--- src/rtl/alu_seq.sv ---
// alu_seq: clocked ALU with registered results and flags.
// MUL (shift-add, WIDTH cycles) and SHL by n>0 (one bit per cycle) run
// behind a start/busy/done handshake; all other ops finish at accept.
module alu_seq #(
    parameter int WIDTH = 16,
    parameter int SHW   = $clog2(WIDTH)
) (
    input  logic             clk,
    input  logic             rst,
    input  logic             start,
    input  logic [2:0]       op_sel,
    input  logic [WIDTH-1:0] Data_A,
    input  logic [WIDTH-1:0] Data_B,
    output logic             busy,
    output logic             done,
    output logic [WIDTH-1:0] ALU_out,
    output logic [WIDTH-1:0] ALU_hi,
    output logic             Zero,
    output logic             Carry,
    output logic             Negative,
    output logic             Overflow
);

    localparam int CNT_W = SHW + 1;

    typedef enum logic [2:0] {
        OP_ADD = 3'b000,
        OP_SUB = 3'b001,
        OP_INC = 3'b010,
        OP_XOR = 3'b011,
        OP_AND = 3'b100,
        OP_OR  = 3'b101,
        OP_SHL = 3'b110,
        OP_MUL = 3'b111
    } op_t;

    typedef enum logic {
        IDLE,
        RUN
    } state_t;

    state_t             state, state_nx;
    logic               is_mul;
    logic [CNT_W-1:0]   cnt;
    logic [WIDTH-1:0]   mcand;
    logic [2*WIDTH-1:0] prod;
    logic [WIDTH-1:0]   sh;

    logic               accept, multi, last;
    logic [SHW-1:0]     shamt;
    logic [WIDTH:0]     wide;
    logic [WIDTH-1:0]   res;
    logic               res_c, res_v;
    logic [WIDTH:0]     step_sum;
    logic [2*WIDTH-1:0] prod_nx;
    logic [WIDTH-1:0]   sh_nx;

    assign busy = (state == RUN);

    // Handshake decode and one multi-cycle step (shift-add / shift-left)
    always_comb begin
        shamt    = Data_B[SHW-1:0];
        accept   = (state == IDLE) && start;
        multi    = accept && ((op_t'(op_sel) == OP_MUL) ||
                              ((op_t'(op_sel) == OP_SHL) && (shamt != '0)));
        last     = (state == RUN) && (cnt == CNT_W'(1));
        // Multiplier sits in the low half of prod and is consumed LSB first
        step_sum = {1'b0, prod[2*WIDTH-1:WIDTH]} +
                   (prod[0] ? {1'b0, mcand} : '0);
        prod_nx  = {step_sum, prod[WIDTH-1:1]};
        sh_nx    = {sh[WIDTH-2:0], 1'b0};
    end

    // Single-cycle result and flags computed straight from the input ports
    always_comb begin
        wide  = '0;
        res   = '0;
        res_c = 1'b0;
        res_v = 1'b0;
        unique case (op_t'(op_sel))
            OP_ADD: begin
                wide  = {1'b0, Data_A} + {1'b0, Data_B};
                res   = wide[WIDTH-1:0];
                res_c = wide[WIDTH];
                res_v = (Data_A[WIDTH-1] == Data_B[WIDTH-1]) &&
                        (res[WIDTH-1] != Data_A[WIDTH-1]);
            end
            OP_SUB: begin
                wide  = {1'b0, Data_A} - {1'b0, Data_B};
                res   = wide[WIDTH-1:0];
                res_c = wide[WIDTH];
                res_v = (Data_A[WIDTH-1] != Data_B[WIDTH-1]) &&
                        (res[WIDTH-1] != Data_A[WIDTH-1]);
            end
            OP_INC: begin
                wide  = {1'b0, Data_A} + (WIDTH+1)'(1);
                res   = wide[WIDTH-1:0];
                res_c = wide[WIDTH];
                res_v = !Data_A[WIDTH-1] && res[WIDTH-1];
            end
            OP_XOR: res = Data_A ^ Data_B;
            OP_AND: res = Data_A & Data_B;
            OP_OR:  res = Data_A | Data_B;
            // Only reached as a single-cycle op when the shift amount is 0
            OP_SHL: res = Data_A;
            OP_MUL: res = '0;
            default: res = '0;
        endcase
    end

    // State register
    always_ff @(posedge clk) begin
        if (rst) state <= IDLE;
        else     state <= state_nx;
    end

    // Next-state logic
    always_comb begin
        state_nx = state;
        unique case (state)
            IDLE: if (multi) state_nx = RUN;
            RUN:  if (last)  state_nx = IDLE;
            default: state_nx = IDLE;
        endcase
    end

    // Operand capture, iteration datapath and registered results/flags
    always_ff @(posedge clk) begin
        if (rst) begin
            done     <= 1'b0;
            is_mul   <= 1'b0;
            cnt      <= '0;
            mcand    <= '0;
            prod     <= '0;
            sh       <= '0;
            ALU_out  <= '0;
            ALU_hi   <= '0;
            Zero     <= 1'b0;
            Carry    <= 1'b0;
            Negative <= 1'b0;
            Overflow <= 1'b0;
        end else begin
            done <= 1'b0;
            if (accept) begin
                if (multi) begin
                    is_mul <= (op_t'(op_sel) == OP_MUL);
                    mcand  <= Data_A;
                    prod   <= {{WIDTH{1'b0}}, Data_B};
                    sh     <= Data_A;
                    cnt    <= (op_t'(op_sel) == OP_MUL) ? CNT_W'(WIDTH)
                                                        : {1'b0, shamt};
                end else begin
                    done     <= 1'b1;
                    ALU_out  <= res;
                    ALU_hi   <= '0;
                    Zero     <= (res == '0);
                    Carry    <= res_c;
                    Negative <= res[WIDTH-1];
                    Overflow <= res_v;
                end
            end else if (state == RUN) begin
                cnt  <= cnt - CNT_W'(1);
                prod <= prod_nx;
                sh   <= sh_nx;
                // Final step: publish the just-computed value, not the stale register
                if (last) begin
                    done     <= 1'b1;
                    Overflow <= 1'b0;
                    if (is_mul) begin
                        ALU_out  <= prod_nx[WIDTH-1:0];
                        ALU_hi   <= prod_nx[2*WIDTH-1:WIDTH];
                        Zero     <= (prod_nx == '0);
                        Carry    <= |prod_nx[2*WIDTH-1:WIDTH];
                        Negative <= prod_nx[WIDTH-1];
                    end else begin
                        ALU_out  <= sh_nx;
                        ALU_hi   <= '0;
                        Zero     <= (sh_nx == '0);
                        Carry    <= sh[WIDTH-1];
                        Negative <= sh_nx[WIDTH-1];
                    end
                end
            end
        end
    end

endmodule

--- config.mk ---
export PLATFORM = asap7
export DESIGN_NAME = alu_seq
export DESIGN_NICKNAME = d
export VERILOG_FILES = /design/src/rtl/alu_seq.sv
export SDC_FILE = /design/constraint.sdc
export NUM_CORES = 1
export LEC_CHECK = 0
export BUFFER_PORTS_ARGS = -buffer_cell BUFx3_ASAP7_75t_R
export CAP_MARGIN = 10
export CORE_MARGIN = 1
export CORE_UTILIZATION = 40
export CORNER = WC
export CTS_BUF_LIST = BUFx16f_ASAP7_75t_R
export CTS_CLUSTER_DIAMETER = 10
export CTS_CLUSTER_SIZE = 10
export DETAILED_ROUTE_END_ITERATION = 8
export MAX_ROUTING_LAYER = M5
export SLEW_MARGIN = 0
export SYNTH_ARGS = -nofsm -noshare
export SYNTH_HDL_FRONTEND = slang
export SYNTH_SLANG_ARGS = --single-unit
--- constraint.sdc ---
# times in ps, capacitances in fF
create_clock -name clk -period 1390 [get_ports clk]
set_input_delay 278 -clock clk [delete_from_list [all_inputs] [get_ports clk]]
set_output_delay 278 -clock clk [all_outputs]
set_load 5 [all_outputs]
Word-level counts from Yosys, hierarchy flattened
Index checks and enable logic that the tools add are counted.
- register bits: 108
- input port bits: 38
- word-level logic and storage cells: 106
- add/sub/neg operators: 5
- equal/unequal tests: 14
- muxes and demuxes: 50
- bitwise logic cells: 4
- reductions and logical operators: 20
- operators with widths (operator ; number):
    16-bit two-way mux ; 14
    16-bit case mux with 8 select lines ; 1
    32-bit two-way mux ; 3
    16-bit by 16-bit adder with 17-bit output ; 2
    16-bit logical NOT ; 2
    32-bit logical NOT ; 1
    1-bit two-way mux ; 25
    5-bit two-way mux ; 4
    16-bit by 1-bit adder with 17-bit output (second input constant) ; 1
    16-bit by 16-bit subtractor with 17-bit output ; 1
    16-bit AND ; 1
    16-bit OR ; 1
    16-bit OR reduction ; 1
    16-bit XOR ; 1
    3-bit equality test (second input constant) ; 4
    1-bit logical AND ; 7
    3-bit by 2-bit equality test with 1-bit output (second input constant) ; 2
    1-bit case mux with 3 select lines ; 2
    5-bit by 1-bit equality test with 1-bit output (second input constant) ; 1
    5-bit by 1-bit subtractor with 5-bit output (second input constant) ; 1
    2-bit AND reduction ; 2
    2-bit nonzero test ; 2
    4-bit nonzero test ; 1
    3-bit by 1-bit equality test with 1-bit output (second input constant) ; 1
    10 further kinds ; 12

Longest topological paths before layout
Gate-level depths: netlist (run 1).
- depth in word-level cells: 7
- gate-level depth with buffers: 17
- gate-level depth less buffers: 12

Worst setup path before layout (run 1)
No wires, ideal clock.
- path type: input to register
- start: in Data_B[0]
- end: reg Zero
- setup time: 28.9 ps
- data arrival time: 831.4 ps
- data required time: 1361.1 ps
- slack: 529.7 ps
- stages on the path: 13
- buffers on the path: 1
- cells stage by stage: BUFx2 > AND2x2 > FAx1 > INVx1 > MAJx2 > MAJx2 > XNOR2x2 > AOI221x1 > AND5x1 > AND4x1 > AND4x1 > AND5x1 > AO222x2
- word-level cells in the longest chain between the ends: 6
- RTL lines (item ; line ; text):
    start: declaration ; 13 ; input logic [WIDTH-1:0] Data_B,
    branches (longest 6 deep; another with 16-bit by 16-bit subtractor with 17-bit output) ; -- ;
    end signal: assignment ; 156 ; Zero <= (res == '0);
    end signal: assignment ; 172 ; Zero <= (prod_nx == '0);
    end signal: assignment ; 178 ; Zero <= (sh_nx == '0);
    end: declaration ; 18 ; output logic Zero,
Several ways; the timed one is not identified. The select of a mux whose other input is x is not followed.
A chain may end at the register's enable or synchronous reset.

Final worst setup path (run 1)
- start: in op_sel[0]
- end: reg Zero
- word-level cells in the longest chain between the ends: 6
- RTL lines (item ; line ; text):
    start: declaration ; 11 ; input logic [2:0] op_sel,
    branches (longest 6 deep; another with 16-bit case mux with 8 select lines) ; -- ;
Several ways; the timed one is not identified. The select of a mux whose other input is x is not followed.

==> results.py, run 1 <==
metrics = {
    "run_status": {
        "outcome": "complete, no violations",
    },
    "power": {
        "power.share.sequential_pct": 37.0,
        "pwr-share-clk_pct": 31.5,
        "leakage_uw": 1.924,
        "ir_drop_mv": 0.7347,
        "p_int_uw": 154.5,
        "power_switching_share_pct": 30.87,
        "power_frac_comb_pct": 31.4,
        "total_power_density_per_cell_area_mw_per_mm2": 1466,
        "switchingPower_uw": 69.84,
    },
    "worst_hold_path": {
        "min_from": "ALU_out[4]",
        "worst_hold_path_type": "reg2reg",
        "min_delay_path_depth": 1,
        "hold-path-endpoint": "ALU_out[4]",
    },
    "setup_path": {
        "worst-setup-path-type": "in2reg",
        "cp_data_required_time_ps": 1434,
        "crit-reg2reg-capture": "Zero",
        "path_cells": "BUFx3 > OR2x2 > NOR2x1 > AO221x1 > AO32x1 > NOR2x1 > AND5x1 > AND4x1 > AND4x1 > AND5x1 > AO222x2",
        "ff2ff_setup_slack_ps": 499,
        "crit_path_max_fanout": 35,
        "reg2reg_from": "prod[0]",
        "slowest_cell_on_the_critical_path": "NOR2x1_ASAP7_75t_R",
        "cp_endpoint_kind": "register",
        "cp_slowest_stage_delay_ps": 100,
        "critical-path-top-delay-family": "simple AND/OR/NAND/NOR gates",
        "critical_path_start_type": "input port",
        "worst-r2r-cell-count": 11,
        "worstPathArrival_ps": 954,
        "cp_num_buf_inv": 1,
    },
    "sta": {
        "slew_viol_final": 0,
        "worst_clock_skew_ps": 5.862,
        "tns_ps": 0,
        "achievable-frequency_ghz": 1.099,
        "rsz0062_at_grt": "false",
        "timing.max_slew.rel_slack_pct": 19.54,
        "finalWorstSetupSlack_ps": 480.5,
        "report.final.hold_viol_count": 0,
        "worst_pin_slew_ps": 257.5,
        "holdWs_ps": 89.63,
        "finalWorstPathRequiredPeriod_ps": 909.5,
        "post-route-period-util_pct": 65.43,
        "setup_viol_count_final": 0,
    },
    "synth": {
        "postSynthAreaPerCell_um2": 0.1179,
        "syn-instance-count": 1273,
        "post_synth_instance_area_um2": 150.0,
        "yosysWarnings": 1,
        "number_of_distinct_library_cells_after_synthesis": 45,
        "ys_seq_area_share_pct": 20.80,
        "syn-num-nets": 1314,
        "synthArstFlopShare_pct": 0,
        "ys_dominant_reg_cell": "DFFHQNx1_ASAP7_75t_R",
        "synth-seq-cells": 107,
    },
    "place": {
        "placement.io_buffers": 75,
        "dp.final_hpwl_mm": 2.964,
        "dpl_worst_slack_ps": 421.6,
        "routabilityCongestion": 0.6590,
        "cell_total_after_placement": 1354,
    },
    "clock_tree": {
        "post_cts_hold_buffer_count": 0,
        "clk_transition_reported_paths_ps": 19,
        "cts.root.buffer_cell": "BUFx16f_ASAP7_75t_R",
        "post_cts.resized_instances": 0,
        "ctsLongestPathBuffers": 2,
        "setup_buffers_after_cts": 0,
        "cts_inserted_buffers": 9,
        "worstSkewPairLatency_ps": 70,
        "clkSinkCount": 107,
        "cts_tree": "done",
        "cts.htree.levels": 3,
    },
    "global_route": {
        "grt_first_pass_wirelength_mm": 5.796,
        "largest_net_degree_at_the_start_of_global_routing": 41,
        "grt_pass1_vias": 10060,
        "residual_overflow_from_global_routing": 0,
        "grt.total_usage_pct": 13.02,
    },
    "job": {
        "max_cap_viol_count": 0,
    },
    "drt": {
        "finalWirelength_mm": 3.893,
        "drt-pass1-iter-count": 4,
        "detail_route.drc_violations": 0,
        "final_antenna_net_count": 0,
        "route.vias.total": 11810,
        "drt_iter0_drc": 414,
        "wire_per_inst_um": 2.842,
        "avgViaCountPerCell": 8.622,
    },
    "floorplanning": {
        "die_h_um": 21.37,
        "rows": 71,
        "placeableCoreArea_um2": 370.6,
        "initial_core_util_pct": 40.48,
        "die-width_um": 21.37,
        "die-area_um2": 456.5,
        "io-pin-count": 76,
    },
    "cells_and_area": {
        "drive_above_1_share_pct": 42.18,
        "regArea_um2": 31.24,
        "multiInputGateArea_um2": 103.1,
        "commonest_non_fill_non_tap_cell_in_the_layout": "INVx1_ASAP7_75t_R",
        "layout.cells.most_common_list": "INVx1_ASAP7_75t_R, DFFHQNx1_ASAP7_75t_R, AO21x1_ASAP7_75t_R",
        "finalNonFillerCells": 1370,
        "number_of_inserted_filler_cells_in_the_final_layout": 1821,
        "antennaDiodeCount": 0,
        "final_nets": 1264,
        "area_overhead_vs_synth_pct": 2.847,
    },
}
==> final cells by class <==
class | instances | share of cell area [%]
Timing Repair Buffer | 84 | 4.677
Tap cell | 142 | 2.684
Inverter | 109 | 3.099
Clock buffer | 11 | 2.287
Sequential cell | 107 | 20.25
Clock inverter | 5 | 0.1890
Multi-Input combinational cell | 912 | 66.81
==> sequential cells by signal, indices dropped and copies added (netlist names) <==
signal,flops
Overflow,1
ALU_out,16
mcand,16
sh,16
prod,32
Zero,1
ALU_hi,16
busy,1
done,1
cnt,5
is_mul,1
Carry,1
==> per-layer routing <==
metal | vias up | routed length, um | share of wire, % | GRT usage [%]
M1 | 4458 | - | - | -
M2 | 6585 | 1710 | 44 | 26.99
M3 | 716 | 1754 | 45 | 18.24
M4 | 53 | 359 | 9.2 | 1.706
M5 | 0 | 68 | 1.7 | 1.794
M6 | 0 | 0 | 0 | -
M7 | - | 0 | 0 | -
==> per-stage QoR <==
stage | total power [uW] | cell area [um^2] | util, %
after global placement | 156.3 | 150.5 | 40.61
final | 226.3 | 154.3 | 41.64
after CTS | 226.2 | 154.3 | 41.64
after floorplan | 146.9 | 150.0 | -
after global routing | 231.6 | 154.3 | 41.64
after detailed placement | 156.3 | 150.5 | 40.61
==> synth_stat cells (18+ instances only) <==
cell / n / area share [%]
AND2x2_ASAP7_75t_R: 73 / 4.3
AND3x1_ASAP7_75t_R: 39 / 2.3
AND4x1_ASAP7_75t_R: 23 / 1.6
AO21x1_ASAP7_75t_R: 101 / 5.9
AO221x1_ASAP7_75t_R: 18 / 1.7
AOI211x1_ASAP7_75t_R: 31 / 3.6
AOI21x1_ASAP7_75t_R: 26 / 2.0
BUFx2_ASAP7_75t_R: 126 / 6.1
DFFHQNx1_ASAP7_75t_R: 107 / 21
INVx1_ASAP7_75t_R: 109 / 3.2
NAND2x1_ASAP7_75t_R: 41 / 2.4
NOR2x1_ASAP7_75t_R: 46 / 2.7
OA211x2_ASAP7_75t_R: 89 / 6.9
OA21x2_ASAP7_75t_R: 87 / 5.9
OAI22x1_ASAP7_75t_R: 21 / 2.0
OR2x2_ASAP7_75t_R: 43 / 2.5
OR3x1_ASAP7_75t_R: 49 / 2.9
XNOR2x2_ASAP7_75t_R: 62 / 6.6
==> power by group through the flow <==
stage	Combinational, uW	Clock (uW)	Sequential (uW)
finish	71.2	71.3	83.8
global placement	70.5	0	85.8
floorplan	64.0	0	82.9
detailed placement	70.5	0	85.8
CTS	70.6	71.7	83.8
global route	73.8	73.7	84.1
==> logic make-up after synthesis <==
logic type | synth area share, %
AOI/OAI and AO/OA | 35.79
xor gates and xnor gates | 8.581
adders and majority gates | 1.808
buffers and inverters | 10.49
DFF | 20.80
and+or+nand+nor | 22.54
==> worst max path at each step <==
stage	start	to	slack [ps]	cells past startpoint
2_1_floorplan	Data_B[0]	Zero	530	13
3_3_place_gp	op_sel[0]	Zero	432	11
3_5_place_dp	op_sel[0]	Zero	422	11
4_1_cts	op_sel[0]	Zero	499	11
5_1_grt	op_sel[0]	Zero	472	11
6_report	op_sel[0]	Zero	480	11
Note: power is estimated with default switching activity, not from simulation.
==> inputs of run 2 (changes only) <==
Clock period 1390 ps to 850 ps, I/O delays scaled along.
==> run 2 against run 1 <==
Cell area increased by 0.80%; clock power increased by 56%; setup slack got worse by 400 ps; global-route usage increased by 0.47 points; cell count increased by 1.3%; core utilization increased by 0.33 points.
==> results.py, run 2 (same netlist as run 1, synthesis figures left out) <==
metrics = {
    "power": {
        "ir_drop_mv": 1.319,
        "totalPowerFinal_uw": 364.5,
        "leakage_uw": 1.946,
        "total_power_density_per_cell_area_mw_per_mm2": 2343,
    },
    "clock_tree": {
        "setup_buffers_after_cts": 0,
        "clk_transition_reported_paths_ps": 19,
        "ctsLongestPathBuffers": 2,
        "post_cts.resized_instances": 0,
        "cts_inserted_buffers": 9,
        "worstSkewPairLatency_ps": 71,
        "cts.root.buffer_cell": "BUFx16f_ASAP7_75t_R",
        "post_cts_hold_buffer_count": 0,
        "clkSinkCount": 107,
        "cts_tree": "done",
        "cts.htree.levels": 3,
    },
    "drt": {
        "avgViaCountPerCell": 8.741,
        "drt-pass1-iter-count": 4,
        "wire_per_inst_um": 2.891,
        "finalWirelength_mm": 4.013,
        "final_antenna_net_count": 0,
        "route.vias.total": 12130,
        "detail_route.drc_violations": 0,
        "drt_iter0_drc": 380,
    },
    "sta": {
        "slew_viol_final": 0,
        "worst_pin_slew_ps": 236.0,
        "worst_clock_skew_ps": 7.230,
        "finalWorstPathRequiredPeriod_ps": 769.5,
        "achievable-frequency_ghz": 1.300,
        "rsz0062_at_grt": "false",
        "setup_viol_count_final": 0,
        "report.final.hold_viol_count": 0,
        "post-route-period-util_pct": 90.53,
        "finalWorstSetupSlack_ps": 80.51,
        "tns_ps": 0,
        "timing.max_slew.rel_slack_pct": 26.26,
    },
    "setup_path": {
        "worst-r2r-cell-count": 11,
        "cp_endpoint_kind": "register",
        "critical_path_start_type": "register",
        "worst-setup-path-type": "reg2reg",
        "worstPathArrival_ps": 818,
        "crit_path_max_fanout": 62,
        "cp_data_required_time_ps": 898,
    },
    "worst_hold_path": {
        "min_delay_path_depth": 1,
        "worst_hold_path_type": "reg2reg",
    },
    "cells_and_area": {
        "layout.cell_area.non_filler_um2": 155.5,
        "utilization_after_layout_pct": 41.97,
        "number_of_inserted_filler_cells_in_the_final_layout": 1871,
        "drive_above_1_share_pct": 43.02,
        "multiInputGateArea_um2": 103.1,
        "largest_register_ffs": 32,
        "area_overhead_vs_synth_pct": 3.673,
        "final_nets": 1282,
        "commonest_non_fill_non_tap_cell_in_the_layout": "INVx1_ASAP7_75t_R",
        "regArea_um2": 31.24,
        "layout.cells.most_common_list": "INVx1_ASAP7_75t_R, DFFHQNx1_ASAP7_75t_R, AO21x1_ASAP7_75t_R",
        "top_register": "prod",
        "antennaDiodeCount": 0,
    },
    "floorplanning": {
        "initial_core_util_pct": 40.48,
        "io-pin-count": 76,
        "die-area_um2": 456.5,
        "die-width_um": 21.37,
        "placeableCoreArea_um2": 370.6,
        "die_h_um": 21.37,
        "rows": 71,
    },
    "run_status": {
        "outcome": "complete, no violations",
    },
    "place": {
        "routabilityCongestion": 0.6650,
        "placement.io_buffers": 75,
        "dpl_worst_slack_ps": 55.10,
        "place_area_um2": 152.0,
        "dp.final_hpwl_mm": 3.036,
    },
    "global_route": {
        "residual_overflow_from_global_routing": 0,
        "grt.total_usage_pct": 13.49,
        "largest_net_degree_at_the_start_of_global_routing": 63,
        "grt_first_pass_wirelength_mm": 5.961,
        "grt_pass1_vias": 10230,
    },
    "job": {
        "max_cap_viol_count": 0,
    },
}
[run 2: cell count changes in the layout (fill, tap and decap cells not counted), sizes merged]
cell	previous run	this run
BUF	95	112
INV	114	115
[run 2: stage by stage]
step / std cells / hold slack (ps)
after floorplan: 1273 / 82.47
after global placement: 1372 / 86.27
after detailed placement: 1372 / 89.20
after CTS: 1388 / 89.27
after global routing: 1388 / 94.93
final: 1388 / 91.40
[run 2: cell type report]
class | instances | share of cell area, %
Clock buffer | 10 | 2.062
Timing Repair Buffer | 102 | 5.587
Inverter | 109 | 3.075
Clock inverter | 6 | 0.2437
Multi-Input combinational cell | 912 | 66.28
Tap cell | 142 | 2.662
Sequential cell | 107 | 20.09
[run 2: layer usage]
metal | up-vias | global-route usage [%] | wire (um)
M1 | 4496 | - | -
M2 | 6860 | 27.89 | 1783
M3 | 728 | 18.91 | 1819
M4 | 48 | 2.234 | 358
M5 | 0 | 1.421 | 51
M6 | 0 | - | 0
M7 | - | - | 0
[run 2: final timing paths]
| kind | start | endpoint | slack, ps |
|---|---|---|---|
| setup / recovery | prod[0] | Zero | 81 |
| hold / removal | ALU_out[4] | ALU_out[4] | 91 |
| hold reg to reg | ALU_out[4] | ALU_out[4] | 91 |
| setup reg to reg | prod[0] | Zero | 81 |
[run 2: where the power goes]
part / internal, uW / total, uW / switching (uW)
Clock: 64.8 / 111 / 46.1
Combinational: 55.5 / 117 / 60.2
Sequential: 127 / 136 / 8.48
Total: 248 / 364 / 115
[run 2: critical path, stage by stage, from the launching register on]
cell and delay, ps:
DFFHQNx3_ASAP7_75t_R 120, BUFx6f_ASAP7_75t_R 68, OR2x2_ASAP7_75t_R 57, OA33x2_ASAP7_75t_R 70, OA21x2_ASAP7_75t_R 34, AO221x1_ASAP7_75t_R 43
OA211x2_ASAP7_75t_R 56, XNOR2x2_ASAP7_75t_R 55, AND5x1_ASAP7_75t_R 57, AND5x1_ASAP7_75t_R 76, AO32x1_ASAP7_75t_R 48, AO222x2_ASAP7_75t_R 39
==> inputs of run 3 (changes only) <==
Settings changed: REMOVE_ABC_BUFFERS set to 1.
==> run 3 against run 2 <==
Register-to-register slack better by 13 ps; non-clock buffer count down 4; global-route usage down 0.28 points; maximum frequency up 1.7%; flip-flop and latch count unchanged; clock-buffer cell count up 1; first-iteration DRC count down 22%; sequential share of layout area about the same; cell area up 0.13%; cell count down 0.29%; critical path depth up 1; critical path type unchanged; critical endpoint unchanged; largest cell class unchanged.
==> results.py, run 3 (same netlist as run 1, synthesis figures left out) <==
metrics = {
    "run_status": {
        "outcome": "complete, no violations",
    },
    "clock_tree": {
        "cts_inserted_buffers": 9,
        "cts_tree": "done",
        "worstSkewPairLatency_ps": 71,
        "clkSinkCount": 107,
        "post_cts.resized_instances": 0,
        "post_cts_hold_buffer_count": 0,
        "clk_transition_reported_paths_ps": 19,
        "cts.htree.levels": 3,
        "setup_buffers_after_cts": 0,
        "ctsLongestPathBuffers": 2,
        "cts.root.buffer_cell": "BUFx16f_ASAP7_75t_R",
    },
    "sta": {
        "slew_viol_final": 0,
        "report.final.hold_viol_count": 0,
        "worst_clock_skew_ps": 6.754,
        "post-route-period-util_pct": 89.02,
        "achievable-frequency_ghz": 1.322,
        "setup_viol_count_final": 0,
        "rsz0062_at_grt": "false",
        "timing.max_slew.rel_slack_pct": 27.84,
        "finalWorstPathRequiredPeriod_ps": 756.7,
        "holdWs_ps": 87.12,
        "finalWorstSetupSlack_ps": 93.31,
        "worst_pin_slew_ps": 230.9,
    },
    "cells_and_area": {
        "drive_above_1_share_pct": 43.00,
        "commonest_non_fill_non_tap_cell_in_the_layout": "INVx1_ASAP7_75t_R",
        "antennaDiodeCount": 0,
        "final_nets": 1278,
        "top_register": "prod",
        "layout.cells.most_common_list": "INVx1_ASAP7_75t_R, DFFHQNx1_ASAP7_75t_R, AO21x1_ASAP7_75t_R",
        "area_overhead_vs_synth_pct": 3.810,
        "layout.cell_area.non_filler_um2": 155.7,
        "number_of_inserted_filler_cells_in_the_final_layout": 1917,
        "largest_register_ffs": 32,
    },
    "global_route": {
        "grt_pass1_vias": 10460,
        "grt_first_pass_wirelength_mm": 5.892,
        "grt.total_usage_pct": 13.21,
        "largest_net_degree_at_the_start_of_global_routing": 64,
        "residual_overflow_from_global_routing": 0,
    },
    "drt": {
        "drt-pass1-iter-count": 4,
        "drt_iter0_drc": 298,
        "detail_route.drc_violations": 0,
        "routed_m3_length_mm": 1.950,
        "drt-m2-wl_mm": 1.535,
        "final_antenna_net_count": 0,
        "wire_per_inst_um": 2.825,
        "route.vias.total": 12040,
        "m4_length_um": 346,
        "avgViaCountPerCell": 8.702,
        "finalWirelength_mm": 3.910,
    },
    "setup_path": {
        "crit_path_max_fanout": 4,
        "cp_endpoint_kind": "register",
        "critical-path-top-delay-family": "simple AND/OR/NAND/NOR gates",
        "worstPathArrival_ps": 808,
        "ff2ff_setup_slack_ps": 93,
        "path_cells": "OR3x1 > FAx1 > INVx1 > AO21x1 > AO221x1 > AND2x2 > XNOR2x2 > AND4x1 > AND5x1 > AND5x1 > AO32x1 > AO222x2",
        "crit-reg2reg-capture": "Zero",
        "cp-endpoint": "Zero",
        "worst-r2r-cell-count": 12,
        "cp_num_buf_inv": 1,
        "reg2reg_from": "prod[0]",
        "startpoint": "prod[0]",
        "critical_path_start_type": "register",
        "cp_slowest_stage_delay_ps": 116,
        "crit_cells": 12,
        "slowest_cell_on_the_critical_path": "DFFHQNx3_ASAP7_75t_R",
        "path_common_cell": "AND5x1_ASAP7_75t_R",
        "worst-setup-path-type": "reg2reg",
        "cp_data_required_time_ps": 902,
    },
    "place": {
        "routabilityCongestion": 0.6371,
        "placement.io_buffers": 75,
        "dp.final_hpwl_mm": 2.921,
        "place_area_um2": 151.6,
        "dpl_worst_slack_ps": 62.84,
    },
    "power": {
        "power.share.sequential_pct": 36.5,
        "power_frac_comb_pct": 31.3,
        "switchingPower_uw": 116.2,
        "total_power_density_per_cell_area_mw_per_mm2": 2388,
        "p_int_uw": 253.7,
        "pwr-share-clk_pct": 32.1,
        "totalPowerFinal_uw": 371.9,
        "ir_drop_mv": 1.140,
        "power_switching_share_pct": 31.25,
        "leakage_uw": 1.950,
    },
    "floorplanning": {
        "die_h_um": 21.37,
        "die-width_um": 21.37,
        "rows": 71,
        "io-pin-count": 76,
        "initial_core_util_pct": 40.48,
        "placeableCoreArea_um2": 370.6,
        "die-area_um2": 456.5,
    },
    "worst_hold_path": {
        "min_from": "ALU_out[4]",
        "worst_hold_path_type": "reg2reg",
    },
    "job": {
        "max_cap_viol_count": 0,
    },
}
run 3: changes by cell type in the layout (fill, tap and decap cells not counted):
cell	delta
BUFx2_ASAP7_75t_R	-5
BUFx3_ASAP7_75t_R	+2
INVx1_ASAP7_75t_R	-2
BUFx16f_ASAP7_75t_R	+1
BUFx5_ASAP7_75t_R	-1
CKINVDCx5p33_ASAP7_75t_R	+1
INVx2_ASAP7_75t_R	+1
INVx5_ASAP7_75t_R	-1
run 3: per-layer routing:
layer	up-vias	global-route usage [%]	part of all wire, %
M2	6687	24.55	39
M3	796	20.97	50
M1	4487	-	-
M5	0	1.874	2.0
M6	0	-	0
M7	-	-	0
M4	73	1.552	8.8
run 3: power by group through the flow:
stage | combinational, uW | sequential (uW) | clock (uW)
floorplan | 85.6 | 139 | 0
global placement | 116 | 139 | 0
detailed placement | 116 | 139 | 0
CTS | 116 | 136 | 120
global route | 121 | 136 | 124
finish | 117 | 136 | 120
run 3: how the worst min path moves through the flow:
stage	to	depth (start not counted)	slack, ps
after floorplan	ALU_out[4]	1	82
after global placement	ALU_out[4]	1	88
after detailed placement	ALU_out[4]	1	88
after CTS	ALU_out[4]	1	88
after global routing	ALU_out[4]	1	91
final	ALU_out[4]	1	87
run 3: metrics by stage:
stage / util, % / std cells / TNS [ps]
2_1_floorplan: - / 1128 / -289.5
3_3_place_gp: 40.92 / 1368 / 0
3_5_place_dp: 40.92 / 1368 / 0
4_1_cts: 42.03 / 1384 / 0
5_1_grt: 42.03 / 1384 / 0
6_report: 42.03 / 1384 / 0
run 3: cell type report:
class	instances	area (um^2)	share of cell area (%)
clock buffers	11	3.528	2.265
clock inverters	5	0.5686	0.3651
repair buffers	98	8.384	5.383
inverters	109	4.782	3.071
multi-input cells	912	103.1	66.20
flip-flops and latches	107	31.24	20.06
well taps	142	4.141	2.659
